<file path="config.mk">
export PLATFORM = ihp-sg13g2
export DESIGN_NAME = program_loader_flat
export DESIGN_NICKNAME = d
export VERILOG_FILES = /design/src/rtl/riscy_pkg.sv /design/src/rtl/program_loader_if.sv /design/src/rtl/program_loader_byte_packer.sv /design/src/rtl/program_loader.sv /design/src/flat_wrapper.sv
export SDC_FILE = /design/constraint.sdc
export NUM_CORES = 1
export LEC_CHECK = 0
export BUFFER_PORTS_ARGS = -buffer_cell sg13g2_buf_2
export CAP_MARGIN = 20
export CORE_UTILIZATION = 57
export CTS_CLUSTER_DIAMETER = 200
export DETAILED_ROUTE_END_ITERATION = 8
export PLACE_DENSITY = 0.94
export RECOVER_POWER = 25
export SKIP_CTS_REPAIR_TIMING = 1
export SLEW_MARGIN = 10
export SYNTH_ARGS = -nofsm -noshare
export SYNTH_HDL_FRONTEND = slang
export SYNTH_SLANG_ARGS = --single-unit
</file>
<file path="constraint.sdc">
create_clock -name clk -period 1.66 [get_ports clk]
set_clock_uncertainty 0.2 [all_clocks]
set_input_delay 0.249 -clock clk [delete_from_list [all_inputs] [get_ports clk]]
set_output_delay 0.249 -clock clk [all_outputs]
set_load 0.02 [all_outputs]
</file>
<file path="src/rtl/riscy_pkg.sv">
// Shared types and word geometry for the program loader.
package riscy_pkg;

    localparam int WORD_W         = 32;
    localparam int BYTES_PER_WORD = 4;

    typedef enum logic [2:0] {
        IDLE,
        HDR,
        DATA,
        FLUSH,
        DONE,
        ERR
    } loader_state_t;

endpackage

</file>
<file path="src/rtl/program_loader_if.sv">
// Byte valid/ready stream feeding the program loader.
interface program_loader_if;

    logic [7:0] s_data;
    logic       s_valid;
    logic       s_ready;

    modport master (output s_data, output s_valid, input  s_ready);
    modport slave  (input  s_data, input  s_valid, output s_ready);

endinterface

</file>
<file path="src/rtl/program_loader_byte_packer.sv">
// Little-endian byte-to-word assembler shared by the header and data phases.
module byte_packer
    import riscy_pkg::*;
(
    input  logic              clk,
    input  logic              rst_n,
    input  logic              clear,
    input  logic              en,
    input  logic [7:0]        data,
    output logic              word_done,
    output logic [WORD_W-1:0] word
);

    logic [1:0]        r_cnt;
    logic [WORD_W-9:0] r_shift;

    // The completed word is visible combinationally in the cycle its last byte arrives.
    assign word      = {data, r_shift};
    assign word_done = en && (r_cnt == 2'(BYTES_PER_WORD - 1));

    always_ff @(posedge clk or negedge rst_n) begin
        if (!rst_n) begin
            r_cnt   <= '0;
            r_shift <= '0;
        end else if (clear) begin
            r_cnt   <= '0;
            r_shift <= '0;
        end else if (en) begin
            r_cnt   <= r_cnt + 2'd1;
            r_shift <= word[WORD_W-1:8];
        end
    end

endmodule

</file>
<file path="src/rtl/program_loader.sv">
// Loads a length-prefixed byte stream into instruction memory, then releases the core.
//   state | meaning
//   IDLE  | after reset, waiting for start
//   HDR   | collecting 4-byte word count
//   DATA  | assembling and writing program words
//   FLUSH | final write pulse, stream closed
//   DONE  | program loaded, core running
//   ERR   | header rejected
module program_loader
    import riscy_pkg::*;
#(
    parameter int DEPTH  = 256,
    parameter int ADDR_W = $clog2(DEPTH)
)(
    input  logic              clk,
    input  logic              rst_n,
    input  logic              start,
    program_loader_if.slave   s,
    output logic              imem_we,
    output logic [ADDR_W-1:0] imem_addr,
    output logic [WORD_W-1:0] imem_wdata,
    output logic [ADDR_W:0]   len,
    output logic              cpu_run,
    output logic              busy,
    output logic              error
);

    loader_state_t     r_state;
    logic [ADDR_W-1:0] r_k;
    logic [ADDR_W:0]   r_len;
    logic              r_s_ready;
    logic              r_we;
    logic [ADDR_W-1:0] r_addr;
    logic [WORD_W-1:0] r_wdata;
    logic              r_cpu_run;
    logic              r_busy;
    logic              r_error;

    logic              w_accept;
    logic              w_clear;
    logic              w_word_done;
    logic [WORD_W-1:0] w_word;
    logic              w_hdr_bad;
    logic              w_last;

    assign w_accept  = s.s_valid && r_s_ready;
    assign w_clear   = start && (r_state == IDLE || r_state == DONE || r_state == ERR);
    // Full 32-bit compare so header bits above ADDR_W cannot alias into range.
    assign w_hdr_bad = (w_word == '0) || (w_word > 32'(DEPTH));
    assign w_last    = ({1'b0, r_k} == (r_len - (ADDR_W+1)'(1)));

    byte_packer u_packer (
        .clk       (clk),
        .rst_n     (rst_n),
        .clear     (w_clear),
        .en        (w_accept),
        .data      (s.s_data),
        .word_done (w_word_done),
        .word      (w_word)
    );

    always_ff @(posedge clk or negedge rst_n) begin
        if (!rst_n) begin
            r_state   <= IDLE;
            r_k       <= '0;
            r_len     <= '0;
            r_s_ready <= 1'b0;
            r_we      <= 1'b0;
            r_addr    <= '0;
            r_wdata   <= '0;
            r_cpu_run <= 1'b0;
            r_busy    <= 1'b0;
            r_error   <= 1'b0;
        end else begin
            r_we <= 1'b0;
            case (r_state)
                IDLE, DONE, ERR: begin
                    if (start) begin
                        r_state   <= HDR;
                        r_len     <= '0;
                        r_s_ready <= 1'b1;
                        r_busy    <= 1'b1;
                        r_cpu_run <= 1'b0;
                        r_error   <= 1'b0;
                    end
                end
                HDR: begin
                    if (w_word_done) begin
                        if (w_hdr_bad) begin
                            r_state   <= ERR;
                            r_error   <= 1'b1;
                            r_s_ready <= 1'b0;
                            r_busy    <= 1'b0;
                            r_len     <= '0;
                        end else begin
                            r_state <= DATA;
                            r_len   <= w_word[ADDR_W:0];
                            r_k     <= '0;
                        end
                    end
                end
                DATA: begin
                    if (w_word_done) begin
                        r_we    <= 1'b1;
                        r_addr  <= r_k;
                        r_wdata <= w_word;
                        r_k     <= r_k + ADDR_W'(1);
                        if (w_last) begin
                            r_state   <= FLUSH;
                            r_s_ready <= 1'b0;
                        end
                    end
                end
                FLUSH: begin
                    r_state   <= DONE;
                    r_cpu_run <= 1'b1;
                    r_busy    <= 1'b0;
                end
                default: r_state <= IDLE;
            endcase
        end
    end

    assign s.s_ready  = r_s_ready;
    assign imem_we    = r_we;
    assign imem_addr  = r_addr;
    assign imem_wdata = r_wdata;
    assign len        = r_len;
    assign cpu_run    = r_cpu_run;
    assign busy       = r_busy;
    assign error      = r_error;

endmodule

</file>
<file path="src/flat_wrapper.sv">
// flat-port wrapper written by rule: the top's interface ports become plain ports
module program_loader_flat import riscy_pkg::*;
#(
    parameter int DEPTH  = 256,
    parameter int ADDR_W = $clog2(DEPTH)
)
  (clk, rst_n, start, imem_we, imem_addr, imem_wdata, len, cpu_run, busy, error, s_s_data, s_s_valid, s_s_ready);
  program_loader_if s_i ();
  input  logic clk;
  input  logic rst_n;
  input  logic start;
  output logic imem_we;
  output logic [ADDR_W-1:0] imem_addr;
  output logic [WORD_W-1:0] imem_wdata;
  output logic [ADDR_W:0] len;
  output logic cpu_run;
  output logic busy;
  output logic error;
  input wire logic [$bits(s_i.s_data)-1:0] s_s_data;
  input wire logic [$bits(s_i.s_valid)-1:0] s_s_valid;
  output wire logic [$bits(s_i.s_ready)-1:0] s_s_ready;
  assign s_i.s_data = s_s_data;
  assign s_i.s_valid = s_s_valid;
  assign s_s_ready = s_i.s_ready;
  program_loader #(.DEPTH(DEPTH), .ADDR_W(ADDR_W)) u_core (.clk(clk), .rst_n(rst_n), .start(start), .s(s_i), .imem_we(imem_we), .imem_addr(imem_addr), .imem_wdata(imem_wdata), .len(len), .cpu_run(cpu_run), .busy(busy), .error(error));
endmodule
</file>
<file path="ihp-sg13g2_excerpts/config.mk">
# Some lines of ihp-sg13g2/config.mk
# A value set with ?= is a default, which the design's own settings replace.
export DONT_USE_CELLS += \
sg13g2_lgcp_1 \
sg13g2_sighold \
sg13g2_slgcp_1 \
sg13g2_dfrbp_2
export IO_PLACER_V ?= Metal2
export IO_PLACER_H ?= Metal3
export MIN_ROUTING_LAYER    ?= Metal2
export MAX_ROUTING_LAYER    ?= Metal5
</file>
<file path="ihp-sg13g2_excerpts/tech.lef">
# Some lines of ihp-sg13g2/lef/sg13g2_tech.lef
LAYER Metal1
  TYPE ROUTING ;
  DIRECTION HORIZONTAL ;
  PITCH 0.42 ;
  WIDTH 0.16 ;
END Metal1
LAYER Metal2
  TYPE ROUTING ;
  DIRECTION VERTICAL ;
  PITCH 0.48 ;
  WIDTH 0.20 ;
END Metal2
LAYER Metal3
  TYPE ROUTING ;
  DIRECTION HORIZONTAL ;
  PITCH 0.42 ;
  WIDTH 0.20 ;
END Metal3
LAYER Metal4
  TYPE ROUTING ;
  DIRECTION VERTICAL ;
  PITCH 0.48 ;
  WIDTH 0.20 ;
END Metal4
LAYER Metal5
  TYPE ROUTING ;
  DIRECTION HORIZONTAL ;
  PITCH 0.42 ;
  WIDTH 0.20 ;
END Metal5
# Some lines of ihp-sg13g2/lef/sg13g2_stdcell.lef
SITE CoreSite
  CLASS CORE ;
  SIZE 0.48 BY 3.78 ;
END CoreSite
</file>
<file path="ihp-sg13g2_excerpts/setRC.tcl">
# Some lines of ihp-sg13g2/setRC.tcl
# Resistance in kohm and capacitance in pF, per um of wire. Final timing uses extracted values instead.
set_layer_rc -layer Metal2 -resistance 2.53519E-03 -capacitance 1.69121E-04
set_layer_rc -layer Metal3 -resistance 1.54329E-03 -capacitance 1.82832E-04
set_layer_rc -layer Metal4 -resistance 6.31424E-04 -capacitance 1.66454E-04
set_layer_rc -layer Metal5 -resistance 6.84051E-04 -capacitance 8.57431E-05
set_wire_rc -signal -resistance 2.07259E-03 -capacitance 1.73072E-04
set_wire_rc -clock -resistance 2.48603E-03 -capacitance 1.44812E-04
</file>
<file path="ihp-sg13g2_excerpts/cells.lib">
/* Parts of the Liberty data used for synthesis and timing (excerpt, values as in the source). It
   holds, for a selection of cell families, the type with the most total area after synthesis (run
   1). It also covers part of the worst setup path after layout (run 1). Delay tables are given for
   some arcs of that path, cut to the rows and columns near its slews and loads. Of an arc's
   conditions, only those that set its delay on the path are kept. Everything else is left out. */
/* ihp-sg13g2/lib/sg13g2_stdcell_typ_1p20V_25C.lib */
library (sg13g2_stdcell_typ_1p20V_25C) {
  delay_model : table_lookup;
  capacitive_load_unit (1,pf);
  leakage_power_unit : "1pW";
  time_unit : "1ns";
  voltage_unit : "1V";
  input_threshold_pct_fall : 50;
  input_threshold_pct_rise : 50;
  nom_temperature : 25;
  nom_voltage : 1.2;
  output_threshold_pct_fall : 50;
  output_threshold_pct_rise : 50;
  slew_lower_threshold_pct_fall : 20;
  slew_lower_threshold_pct_rise : 20;
  slew_upper_threshold_pct_fall : 80;
  slew_upper_threshold_pct_rise : 80;
  operating_conditions (sg13g2_stdcell_typ_1p20V_25C) {
    process : 1;
    temperature : 25;
    voltage : 1.2;
  }
  lu_table_template (TIMING_DELAY_7x7ds1) {
    variable_1 : input_net_transition;
    variable_2 : total_output_net_capacitance;
  }
  cell (sg13g2_a21oi_1) {
    area : 9.072;
    cell_leakage_power : 114.477;
    pin (Y) {
      direction : "output";
      function : "!((A1*A2)+B1)";
      max_capacitance : 0.3;
    }
    pin (A1) {
      direction : "input";
      capacitance : 0.00301392;
    }
    pin (A2) {
      direction : "input";
      capacitance : 0.00304949;
    }
    pin (B1) {
      direction : "input";
      capacitance : 0.00287829;
    }
  }
  cell (sg13g2_a21oi_2) {
    area : 14.5152;
    pin (Y) {
      direction : "output";
      function : "!((A1*A2)+B1)";
      max_capacitance : 0.6;
      timing () {
        related_pin : "A2";
        timing_sense : negative_unate;
        timing_type : combinational;
        cell_fall (TIMING_DELAY_7x7ds1) {
          index_1 ("0.0186, 0.0966, 0.174, 0.3294");
          index_2 ("0.001, 0.0468");
          values ( \
            "0.0407251, 0.137925", \
            "0.0687005, 0.175312", \
            "0.0866366, 0.20758", \
            "0.11129, 0.26087" \
          );
        }
      }
    }
    pin (A1) {
      direction : "input";
      capacitance : 0.00581304;
    }
    pin (A2) {
      direction : "input";
      capacitance : 0.00608028;
    }
    pin (B1) {
      direction : "input";
      capacitance : 0.00564011;
    }
  }
  cell (sg13g2_and2_1) {
    area : 9.072;
    pin (X) {
      direction : "output";
      function : "(A*B)";
      max_capacitance : 0.3;
      timing () {
        related_pin : "B";
        timing_sense : positive_unate;
        timing_type : combinational;
        cell_rise (TIMING_DELAY_7x7ds1) {
          index_1 ("0.0966, 0.174");
          index_2 ("0.001, 0.0234, 0.039");
          values ( \
            "0.101782, 0.171414, 0.21506", \
            "0.12286, 0.19369, 0.237393" \
          );
        }
      }
    }
    pin (A) {
      direction : "input";
      capacitance : 0.00254256;
    }
    pin (B) {
      direction : "input";
      capacitance : 0.00253612;
    }
  }
  cell (sg13g2_buf_2) {
    area : 9.072;
    pin (X) {
      direction : "output";
      function : "A";
      max_capacitance : 0.6;
      timing () {
        related_pin : "A";
        timing_sense : positive_unate;
        timing_type : combinational;
        cell_fall (TIMING_DELAY_7x7ds1) {
          index_1 ("0.0186, 0.0966, 0.174");
          index_2 ("0.001, 0.0468");
          values ( \
            "0.0610477, 0.122568", \
            "0.0973287, 0.160149", \
            "0.121182, 0.185907" \
          );
        }
      }
    }
    pin (A) {
      direction : "input";
      capacitance : 0.00261926;
    }
  }
  cell (sg13g2_dfrbpq_1) {
    area : 48.9888;
    cell_leakage_power : 510.516;
    pin (Q) {
      direction : "output";
      function : "IQ";
      max_capacitance : 0.3;
    }
    pin (CLK) {
      direction : "input";
      capacitance : 0.00276968;
    }
    pin (D) {
      direction : "input";
      capacitance : 0.00141962;
    }
    pin (RESET_B) {
      direction : "input";
      capacitance : 0.00508666;
    }
    ff (IQ,IQN) {
      clear : "RESET_B'";
      clocked_on : "CLK";
      next_state : "D";
    }
  }
  cell (sg13g2_dlygate4sd3_1) {
    area : 16.3296;
    pin (X) {
      direction : "output";
      function : "A";
      max_capacitance : 0.3;
      timing () {
        related_pin : "A";
        timing_sense : positive_unate;
        timing_type : combinational;
        cell_fall (TIMING_DELAY_7x7ds1) {
          index_1 ("0.0186, 0.0966");
          index_2 ("0.001, 0.0234");
          values ( \
            "0.35893, 0.437052", \
            "0.402075, 0.480173" \
          );
        }
      }
    }
    pin (A) {
      direction : "input";
      capacitance : 0.00150175;
    }
  }
  cell (sg13g2_mux2_1) {
    area : 18.144;
    cell_leakage_power : 246.339;
    pin (X) {
      direction : "output";
      function : "(!S*A0)+(S*A1)";
      max_capacitance : 0.3;
    }
    pin (A0) {
      direction : "input";
      capacitance : 0.00278055;
    }
    pin (A1) {
      direction : "input";
      capacitance : 0.00288461;
    }
    pin (S) {
      direction : "input";
      capacitance : 0.00505031;
    }
  }
  cell (sg13g2_nand2_1) {
    area : 7.2576;
    cell_leakage_power : 81.2456;
    pin (Y) {
      direction : "output";
      function : "!(A*B)";
      max_capacitance : 0.3;
    }
    pin (A) {
      direction : "input";
      capacitance : 0.00288593;
    }
    pin (B) {
      direction : "input";
      capacitance : 0.00297812;
    }
  }
  cell (sg13g2_nor4_1) {
    area : 10.8864;
    pin (Y) {
      direction : "output";
      function : "!(A+B+C+D)";
      max_capacitance : 0.3;
      timing () {
        related_pin : "D";
        timing_sense : negative_unate;
        timing_type : combinational;
        cell_rise (TIMING_DELAY_7x7ds1) {
          index_1 ("0.0186, 0.0966, 0.174");
          index_2 ("0.001, 0.0234");
          values ( \
            "0.0712824, 0.340684", \
            "0.0957404, 0.36616", \
            "0.114737, 0.393262" \
          );
        }
      }
    }
    pin (A) {
      direction : "input";
      capacitance : 0.00298675;
    }
    pin (B) {
      direction : "input";
      capacitance : 0.003003;
    }
    pin (C) {
      direction : "input";
      capacitance : 0.00297233;
    }
    pin (D) {
      direction : "input";
      capacitance : 0.00283259;
    }
  }
  cell (sg13g2_o21ai_1) {
    area : 9.072;
    cell_leakage_power : 126.64;
    pin (Y) {
      direction : "output";
      function : "!((A1+A2)*B1)";
      max_capacitance : 0.3;
      timing () {
        related_pin : "B1";
        timing_sense : negative_unate;
        timing_type : combinational;
        when : "(!A1 * A2)";
        cell_fall (TIMING_DELAY_7x7ds1) {
          index_1 ("0.0966, 0.174");
          index_2 ("0.001, 0.0234, 0.039");
          values ( \
            "0.0513187, 0.164905, 0.230136", \
            "0.0623565, 0.198658, 0.268314" \
          );
        }
      }
    }
    pin (A1) {
      direction : "input";
      capacitance : 0.00337155;
    }
    pin (A2) {
      direction : "input";
      capacitance : 0.0033406;
    }
    pin (B1) {
      direction : "input";
      capacitance : 0.00320963;
    }
  }
}
</file>
# The excerpt's cells in the synthesized netlist (run 1)
[synth_cell_usage] lib_cell="dfrbpq_1" n=91 area_um2=4458.0
[synth_cell_usage] lib_cell="mux2_1" n=43 area_um2=780.2
[synth_cell_usage] lib_cell="nand2_1" n=69 area_um2=500.8
[synth_cell_usage] lib_cell="a21oi_1" n=33 area_um2=299.4
[synth_cell_usage] lib_cell="o21ai_1" n=27 area_um2=244.9
[synth_cell_usage] lib_cell="nor4_1" n=6 area_um2=65.3
[synth_cell_usage] lib_cell="and2_1" n=5 area_um2=45.4
[synth_cell_usage] lib_cell="a21oi_2" n=2 area_um2=29.0
[synth_cell_usage] lib_cell="buf_2" n=2 area_um2=18.1
[synth_cell_usage] lib_cell="types not in the excerpt (27)" n=106 area_um2=1161.1
[synth_cell_usage] lib_cell="all cells" n=384 area_um2=7602.3

# Slew, load and delay along the final worst setup path (run 1)
# Extracted parasitics: loads include the wires, and delays are computed at the effective capacitance, not at the whole load.
[layout_launch] kind="input-to-reg" port_arrival_ns=0.2490
[layout_path_arcs] lib_cell="dlygate4sd3_1" arc="A to X" edge_in_out="fall to fall" input_wire_delay_ns=0.0000 input_slew_ns=0.0000 load_cap_pF=0.0084 arc_delay_ns=0.3744
[layout_path_arcs] lib_cell="buf_2" arc="A to X" edge_in_out="fall to fall" input_wire_delay_ns=0.0002 input_slew_ns=0.0522 load_cap_pF=0.0150 arc_delay_ns=0.0956
[layout_path_arcs] lib_cell="nor4_1" arc="D to Y" edge_in_out="fall to rise" input_wire_delay_ns=0.0001 input_slew_ns=0.0357 load_cap_pF=0.0036 arc_delay_ns=0.1082
[layout_path_arcs] lib_cell="and2_1" arc="B to X" edge_in_out="rise to rise" input_wire_delay_ns=0.0000 input_slew_ns=0.1238 load_cap_pF=0.0190 arc_delay_ns=0.1654
[layout_path_arcs] lib_cell="and4_1" arc="D to X" edge_in_out="rise to rise" input_wire_delay_ns=0.0003 input_slew_ns=0.0891 load_cap_pF=0.0292 arc_delay_ns=0.2648
[layout_path_arcs] lib_cell="a21oi_2" arc="A2 to Y" edge_in_out="rise to fall" input_wire_delay_ns=0.0006 input_slew_ns=0.1355 load_cap_pF=0.0334 arc_delay_ns=0.1577
[layout_path_arcs] lib_cell="o21ai_1" arc="A1 to Y" edge_in_out="fall to rise" input_wire_delay_ns=0.0006 input_slew_ns=0.1230 load_cap_pF=0.0057 arc_delay_ns=0.1358
[layout_path_arcs] lib_cell="o21ai_1" arc="B1 to Y" edge_in_out="rise to fall" input_wire_delay_ns=0.0001 input_slew_ns=0.0972 load_cap_pF=0.0016 arc_delay_ns=0.0546
[layout_capture] t_arrival_ns=1.6073 required_time_ns=1.6769 path_slack_ns=0.0696

==> metrics.cfg, run 1 <==
[setup_path]
max_stage_delay_ns=0.37
crit_fanout=7
slowest_stage=dlygate4sd3_1
rrSetupSlack_ns=0.12
crit_type=in2reg
crit_family=simple AND/OR/NAND/NOR gates
path_cells=dlygate4sd3_1 > buf_2 > nor4_1 > and2_1 > and4_1 > a21oi_2 > o21ai_1 > o21ai_1
crit_path_start_kind=input pin
required_ns=1.68
crit_buf_inv=2
crit_arrival_ns=1.61
critPathCaptureType=flip-flop
cpMostUsedCell=o21ai_1

[drt]
first_pass_iters=4
wl_um=13400
dr.first_iter.drc_count=212
drcViolationCount=0
ant_nets=0
via_per_inst=6.35
wl_per_cell_um=26.5
vias=3220

[floorplanning]
chipWidth_um=150
initial_core_util_pct=58.2
fp.coreArea_um2=13100
die_area_um2=22600
taps=0
die_h_um=150
io_pins=66
rows=30

[sta]
relSlewSlack_pct=90.4
fmax_mhz=629
worst-slew-pin-transition_ns=0.242
finalWorstSetupSlack_ns=0.0696
slew_viol_final=0
rsz0062_at_grt=no
setup_viol_count_final=0
min_period_ns=1.59
setup_tns_ns=0
drv_fanout=1
final.period_utilization_pct=95.8
finalHoldViolations=0

[placement]
place_congestion=0.521
portBuffers=65
pre_cts_slack_ns=0.0524
hpwlAfterDp_um=10300

[synth]
ys_ff_latch=91
syn_avg_cell_area_um2=19.8
ys_seq_area_share_pct=58.6
yosysMostFrequentCell=dfrbpq_1
ys_warn_count=1
synth_cells=384
synth_top_area_share_pct=58.6
syn_area_um2=7600
synth_area_leader_cell=dfrbpq_1
yosys-top-cells-area=dfrbpq_1 (59%), mux2_1 (10%), nand2_1 (6.6%), a21oi_1 (3.9%), o21ai_1 (3.2%)
yosysUniqueCellTypes=36
synth_common_cells=dfrbpq_1 (91), nand2_1 (69), mux2_1 (43), a21oi_1 (33), o21ai_1 (27)
synth_fp_nets=396
ys.flop_type=dfrbpq_1

[layout]
finalNetCount=516
drive_above_1_share_pct=17.2
area_delta_synth_final_pct=16.5
fill_cells=566
fin_util_pct=67.8
antennaDiodeCount=0

[pwr]
p_leak_uw=0.328
powerDensity_nw_per_um2=624
ir_drop_v=0.00969

[cts]
cts-root-buf=buf_4
insertion_delay_ns=0.34
clock_path_buffers=2
cts_buffers=17
cts_tree=built
path_clk_slew_ns=0.03
clock-sinks=91
htreeDepth=4

[global_route]
gr-total-overflow=0
first_global_vias=3200
antenna_found_initial=0
grt_usage_pct=8.27
grt_pass1_wl_um=21200
grt_start_max_net_pins=17

[run_status]
violations=max-fanout violations
status=finished with violations

[job]
maxCapViolCount=0

[hold_path]
hold_class=in2reg

path summary, 6_finish.rpt:
path | startpoint | to | depth (start not counted)
worst max-delay path | s_s_data[5] | u_core.r_k[6] | 8
worst min-delay path | s_s_data[1] | u_core.len[8] | 5
worst max register to register | u_core.u_packer.r_shift[9] | u_core.r_k[6] | 6
worst min register to register | u_core.cpu_run | u_core.cpu_run | 2
max in group asynchronous | rst_n | u_core.imem_wdata[2] | 4
min in group asynchronous | rst_n | u_core.imem_wdata[27] | 2
cell families (layout without fill, tap and decap cells):
logic type / after synthesis / count (layout) / synth area share (%)
and+or+nand+nor: 139 / 139 / 16.7
DFF: 91 / 91 / 58.6
muxes: 44 / 44 / 10.5
AOI/OAI and AO/OA: 66 / 66 / 8.19
xor gates and xnor gates: 9 / 9 / 1.72
buffers and inverters: 35 / 158 / 4.27
flip-flops by register name, summed over array words and instances, names as in the netlist:
name / flops
u_core.imem_we: 1
u_core.busy: 1
u_core.u_packer.r_cnt: 2
u_core.len: 9
u_core.imem_wdata: 32
u_core.imem_addr: 8
u_core.error: 1
u_core.r_k: 8
u_core.u_packer.r_shift: 24
u_core.s.s_ready: 1
u_core.cpu_run: 1
u_core.r_state: 3
worst reg2reg max path, stage by stage (launching register included):
cell	delay, ns
dfrbpq_1	0.23
nor4_2	0.17
and4_1	0.21
and4_1	0.26
a21oi_2	0.16
o21ai_1	0.14
o21ai_1	0.05
through the flow:
stage	power (uW)	hold WS [ns]	instances	area, um2
floorplan	3990	0.0928	384	7600
global placement	4220	0.0950	475	8310
detailed placement	4260	0.0985	475	8310
CTS	5530	-0.114	497	8730
global route	5740	0.0778	507	8860
finish	5530	0.0660	507	8860
layer usage:
metal / global-route usage (%) / wire length (um)
Metal5: 0 / 0
Metal3: 12.3 / 5610
Metal2: 21.9 / 7400
Metal4: 0 / 444
layout make-up:
| class | instances | area (um2) | area share [%] |
|---|---|---|---|
| Timing Repair Buffer | 119 | 1050 | 11.9 |
| Clock inverter | 5 | 27.2 | 0.307 |
| Multi-Input combinational cell | 258 | 2820 | 31.8 |
| Clock buffer | 17 | 392 | 4.43 |
| Inverter | 17 | 105 | 1.19 |
| Sequential cell | 91 | 4460 | 50.3 |
power breakdown:
group	switching (uW)	total (uW)	internal, uW
combinational	402	671	269
sequential	222	3600	3370
clock	525	1260	736
layout by cell type (no fill, tap or decap), types with 2 or more instances in the layout:
| cell | n |
|---|---|
| inv_1 | 21 |
| buf_8 | 16 |
| nand4_1 | 5 |
| o21ai_1 | 27 |
| a22oi_1 | 2 |
| and2_1 | 5 |
| nor4_2 | 7 |
| nand3_1 | 6 |
| nand3b_1 | 2 |
| mux2_1 | 43 |
| a21oi_1 | 33 |
| nor2_1 | 14 |
| dfrbpq_1 | 91 |
| nand2_2 | 2 |
| dlygate4sd3_1 | 10 |
| nand2_1 | 69 |
| a21oi_2 | 2 |
| nor3_1 | 4 |
| nor2b_2 | 2 |
| buf_4 | 2 |
| buf_2 | 51 |
| nor4_1 | 6 |
| xor2_1 | 5 |
| and4_1 | 3 |
| xnor2_1 | 4 |
| buf_1 | 57 |
| nand2b_1 | 8 |
Note: power is estimated with default switching activity, not from simulation.
==> inputs of run 2 (changes only) <==
Settings changed: CAP_MARGIN 20 to unset, CELL_PAD_IN_SITES_DETAIL_PLACEMENT set to 0, CELL_PAD_IN_SITES_GLOBAL_PLACEMENT set to 2, CORE_UTILIZATION 57 to 40.
==> run 2 against run 1 <==
The flow still finishes with violations (max-fanout violations). Global-route usage is 2.0 points lower. Register-to-register slack better by 0.02 ns. Via count is 4.8% lower. Clock power about the same. Utilization shrank 20 points. Sequential share of layout area about the same. Sequential cell count unchanged. Fmax is 2.1% lower. Die area increased by 32%. Critical path type unchanged.
==> metrics.cfg, run 2 (synthesis results as in run 1) <==
[floorplanning]
io_pins=66
initial_core_util_pct=40.7
rows=36
die_h_um=173
chipWidth_um=173
taps=0
die_area_um2=29900
fp.coreArea_um2=18700

[sta]
setup_viol_count_final=0
setup_tns_ns=0
worst-slew-pin-transition_ns=0.315
slew_viol_final=0
hold-worst-slack_ns=0.0734
min_period_ns=1.62
relSlewSlack_pct=87.4
fmax_mhz=616
finalHoldViolations=0
rsz0062_at_grt=no
finalWorstSetupSlack_ns=0.0361
drv_fanout=1
final.period_utilization_pct=97.8

[placement]
place_congestion=0.496
place_area_um2=8330
hpwlAfterDp_um=10700
pre_cts_slack_ns=0.0477
portBuffers=65

[pwr]
pwr-share-clk_pct=22.9
switching_share_pct=20.8
power.switching_uw=1150
combPwrFrac_pct=12.5
p_seq_share_pct=64.6
powerDensity_nw_per_um2=626
ir_drop_v=0.00544
p_leak_uw=0.660
intPower_uw=4390

[layout]
final_cell_mix=dfrbpq_1 (91), buf_1 (75), nand2_1 (69), mux2_1 (43), buf_2 (36)
fin_util_pct=47.4
area_delta_synth_final_pct=16.4
final_area_um2=8850
finalNetCount=519
largest_reg_flops=32
layout_commonest_cell=dfrbpq_1
drive_above_1_share_pct=14.1
antennaDiodeCount=0

[cts]
insertion_delay_ns=0.33
cts_buffers=17
htreeDepth=4
clock_path_buffers=2
path_clk_slew_ns=0.04
cts_tree=built
cts-root-buf=buf_4
clock-sinks=91

[setup_path]
crit_arrival_ns=1.64
critPathCaptureType=flip-flop
crit_path_start_kind=input pin
crit_type=in2reg
required_ns=1.67
crit_fanout=7

[drt]
wl_um=13500
dr.first_iter.drc_count=188
via_per_inst=6.01
drcViolationCount=0
first_pass_iters=4
ant_nets=0
wl_per_cell_um=26.6
vias=3065

[run_status]
violations=max-fanout violations
status=finished with violations

[global_route]
grt_usage_pct=6.30
grt_start_max_net_pins=17
first_global_vias=3216
gr-total-overflow=0
antenna_found_initial=0
grt_pass1_wl_um=21600

[job]
maxCapViolCount=0

[hold_path]
hold_class=in2reg

-- run 2: cell types whose count changed in the layout (fill, tap and decap cells not counted), sizes merged --
cell / change
buf: +3
-- run 2: cell type report --
| class | instances | area (um2) |
|---|---|---|
| sequential | 91 | 4460 |
| timing repair buffer | 122 | 1050 |
| clock buffer | 17 | 392 |
| clock inverter | 5 | 27.2 |
| inverter | 17 | 105 |
| fill | 1099 | 9830 |
| multi-input combinational | 258 | 2820 |
-- run 2: power by group through the flow --
| stage | clock network (uW) | logic, uW | registers (uW) |
|---|---|---|---|
| 5_1_grt | 1380 | 792 | 3620 |
| 2_1_floorplan | 0 | 422 | 3560 |
| 3_5_place_dp | 0 | 681 | 3620 |
| 3_3_place_gp | 0 | 669 | 3610 |
| 6_report | 1270 | 690 | 3580 |
| 4_1_cts | 1300 | 685 | 3590 |
-- run 2: critical path, cell delays in order --
cell and delay [ns]:
dlygate4sd3_1 0.36, buf_2 0.09, nor4_2 0.11, and4_1 0.22, and4_1 0.26, a21oi_2 0.16, o21ai_1 0.12, o21ai_1 0.06
-- run 2: worst paths after layout --
path | start | endpoint | slack (ns) | depth (start not counted)
min | s_s_valid | u_core.u_packer.r_shift[12] | 0.07 | 4
min in group asynchronous | rst_n | u_core.imem_wdata[21] | 0.39 | 2
min reg2reg | u_core.error | u_core.error | 0.10 | 2
max | s_s_data[7] | u_core.r_k[6] | 0.04 | 8
max reg2reg | u_core.u_packer.r_shift[16] | u_core.r_k[6] | 0.14 | 6
max in group asynchronous | rst_n | u_core.u_packer.r_shift[2] | 0.32 | 4
-- run 2: metrics by stage --
stage                     total power, uW  cells
after floorplan                      3990    384
after global placement               4280    478
after detailed placement             4300    478
after CTS                            5570    500
after global routing                 5790    510
final                                5540    510
-- run 2: routing by layer --
| metal | wire [um] | vias up | share of wire [%] | global-route usage [%] |
|---|---|---|---|---|
| Metal4 | 227 | 0 | 1.7 | 0.120 |
| Metal5 | 0 | - | 0 | 0 |
| Metal3 | 5810 | 41 | 43 | 9.47 |
| Metal1 | - | 1642 | - | - |
| Metal2 | 7520 | 1382 | 55 | 16.5 |
==> inputs of run 3 (changes only) <==
Clock period 1.66 ns to 1.8 ns, I/O delays scaled along.
==> run 3 against run 2 <==
The run still ends with max-fanout violations unresolved. Worst setup slack improved by 0.055 ns. Critical path depth did not move. Clock power fell by 8%. First-iteration DRC count fell by 45%. Global-route usage fell by 0.12 points. Via count fell by 1.2%. Die area did not move. Total power fell by 8.2%. Critical endpoint is now u_core.r_k[7].
==> metrics.cfg, run 3 (synthesis results as in run 1) <==
[drt]
ant_nets=0
wl_per_cell_um=26.7
vias=3028
via_per_inst=6.00
drcViolationCount=0
first_pass_iters=4
wl_um=13500
dr.first_iter.drc_count=103

[floorplanning]
chipWidth_um=173
die_area_um2=29900
die_h_um=173
io_pins=66
rows=36
initial_core_util_pct=40.7
fp.coreArea_um2=18700
taps=0

[setup_path]
r2r_cells=6
critPathCaptureType=flip-flop
required_ns=1.81
crit_arrival_ns=1.72
crit_type=in2reg
rrSetupSlack_ns=0.20
r2r-start=u_core.u_packer.r_shift[21]
worstReg2RegEnd=u_core.r_k[7]
crit_fanout=7
crit_path_start_kind=input pin

[placement]
place_congestion=0.498
portBuffers=65
hpwlAfterDp_um=10500
post-place-cells=474

[cts]
clock-sinks=91
clock_path_buffers=2
path_clk_slew_ns=0.04
insertion_delay_ns=0.33
cts-root-buf=buf_4
htreeDepth=4
cts_buffers=17
cts_tree=built

[sta]
setup_viol_count_final=0
min_period_ns=1.71
worst-slew-pin-transition_ns=0.323
final.period_utilization_pct=94.9
fmax_mhz=585
setup_tns_ns=0
finalHoldViolations=0
rsz0062_at_grt=no
drv_fanout=1
slew_viol_final=0
relSlewSlack_pct=87.1

[layout]
finalNetCount=514
fill_cells=1057
layout_commonest_cell=dfrbpq_1
largest_reg_flops=32
drive_above_1_share_pct=19.8
final_cell_mix=dfrbpq_1 (91), nand2_1 (69), buf_2 (65), mux2_1 (43), buf_1 (43)
area_delta_synth_final_pct=16.4
antennaDiodeCount=0
final_cells=505

[pwr]
intPower_uw=4030
p_seq_share_pct=65.5
total_power_uw=5090
combPwrFrac_pct=11.5
switching_share_pct=20.7
ir_drop_v=0.00849
p_leak_uw=0.666
pwr-share-clk_pct=23.0
power.switching_uw=1050
powerDensity_nw_per_um2=575

[global_route]
gr-total-overflow=0
grt_usage_pct=6.18
grt_start_max_net_pins=17
first_global_vias=3090
antenna_found_initial=0
grt_pass1_wl_um=21200

[hold_path]
min_from=s_s_valid
min_path_cells=4
hold_end=u_core.u_packer.r_shift[5]
hold_class=in2reg

[run_status]
violations=max-fanout violations
status=finished with violations

[job]
maxCapViolCount=0

run 3: cell types whose count changed in the layout (fill, tap and decap cells not counted), sizes merged:
cell / before / now
buf: 129 / 125
dlygate4sd3: 10 / 9
run 3: metal layers:
layer | wire length, um | GRT usage [%]
Metal2 | 7340 | 16.2
Metal3 | 5790 | 9.38
Metal4 | 337 | 0
Metal5 | 9 | 0
run 3: layout make-up:
type                            count  area [um2]  area share [%]
Clock inverter                      5        27.2           0.308
Timing Repair Buffer              117        1050            11.8
Sequential cell                    91        4460            50.4
Multi-Input combinational cell    258        2820            31.9
Clock buffer                       17         392            4.43
Inverter                           17         105            1.19
run 3: power groups by stage:
stage / registers, uW / clock network, uW / logic, uW
floorplan: 3290 / 0 / 389
global placement: 3360 / 0 / 558
detailed placement: 3370 / 0 / 572
CTS: 3340 / 1200 / 577
global route: 3370 / 1270 / 665
finish: 3330 / 1170 / 586
run 3: worst max-delay path, stage by stage:
cell           delay, ns
dlygate4sd3_1       0.36
buf_2               0.09
nor4_2              0.14
and4_1              0.22
and4_1              0.28
a21oi_2             0.17
o21ai_1             0.13
o21ai_1             0.06
run 3: per-stage QoR:
stage	util, %	instance area, um2	worst slack [ns]	hold slack (ns)
6_report	47.4	8850	0.0913	0.0360
5_1_grt	47.4	8850	0.0323	0.0351
4_1_cts	46.6	8710	0.204	-0.0834
3_5_place_dp	44.4	8290	0.133	0.0950
3_3_place_gp	44.3	8280	0.188	0.0968
2_1_floorplan	-	7600	0.394	0.0928
run 3: how the worst max path moves through the flow:
stage	start	end	slack [ns]	cells after the start
2_1_floorplan	s_s_data[6]	u_core.r_k[6]	0.39	7
3_3_place_gp	s_s_data[6]	u_core.r_k[7]	0.19	7
3_5_place_dp	s_s_data[6]	u_core.r_k[7]	0.13	7
4_1_cts	u_core.u_packer.r_shift[21]	u_core.r_k[7]	0.20	6
5_1_grt	s_s_data[7]	u_core.r_k[7]	0.03	8
6_report	s_s_data[0]	u_core.r_k[7]	0.09	8
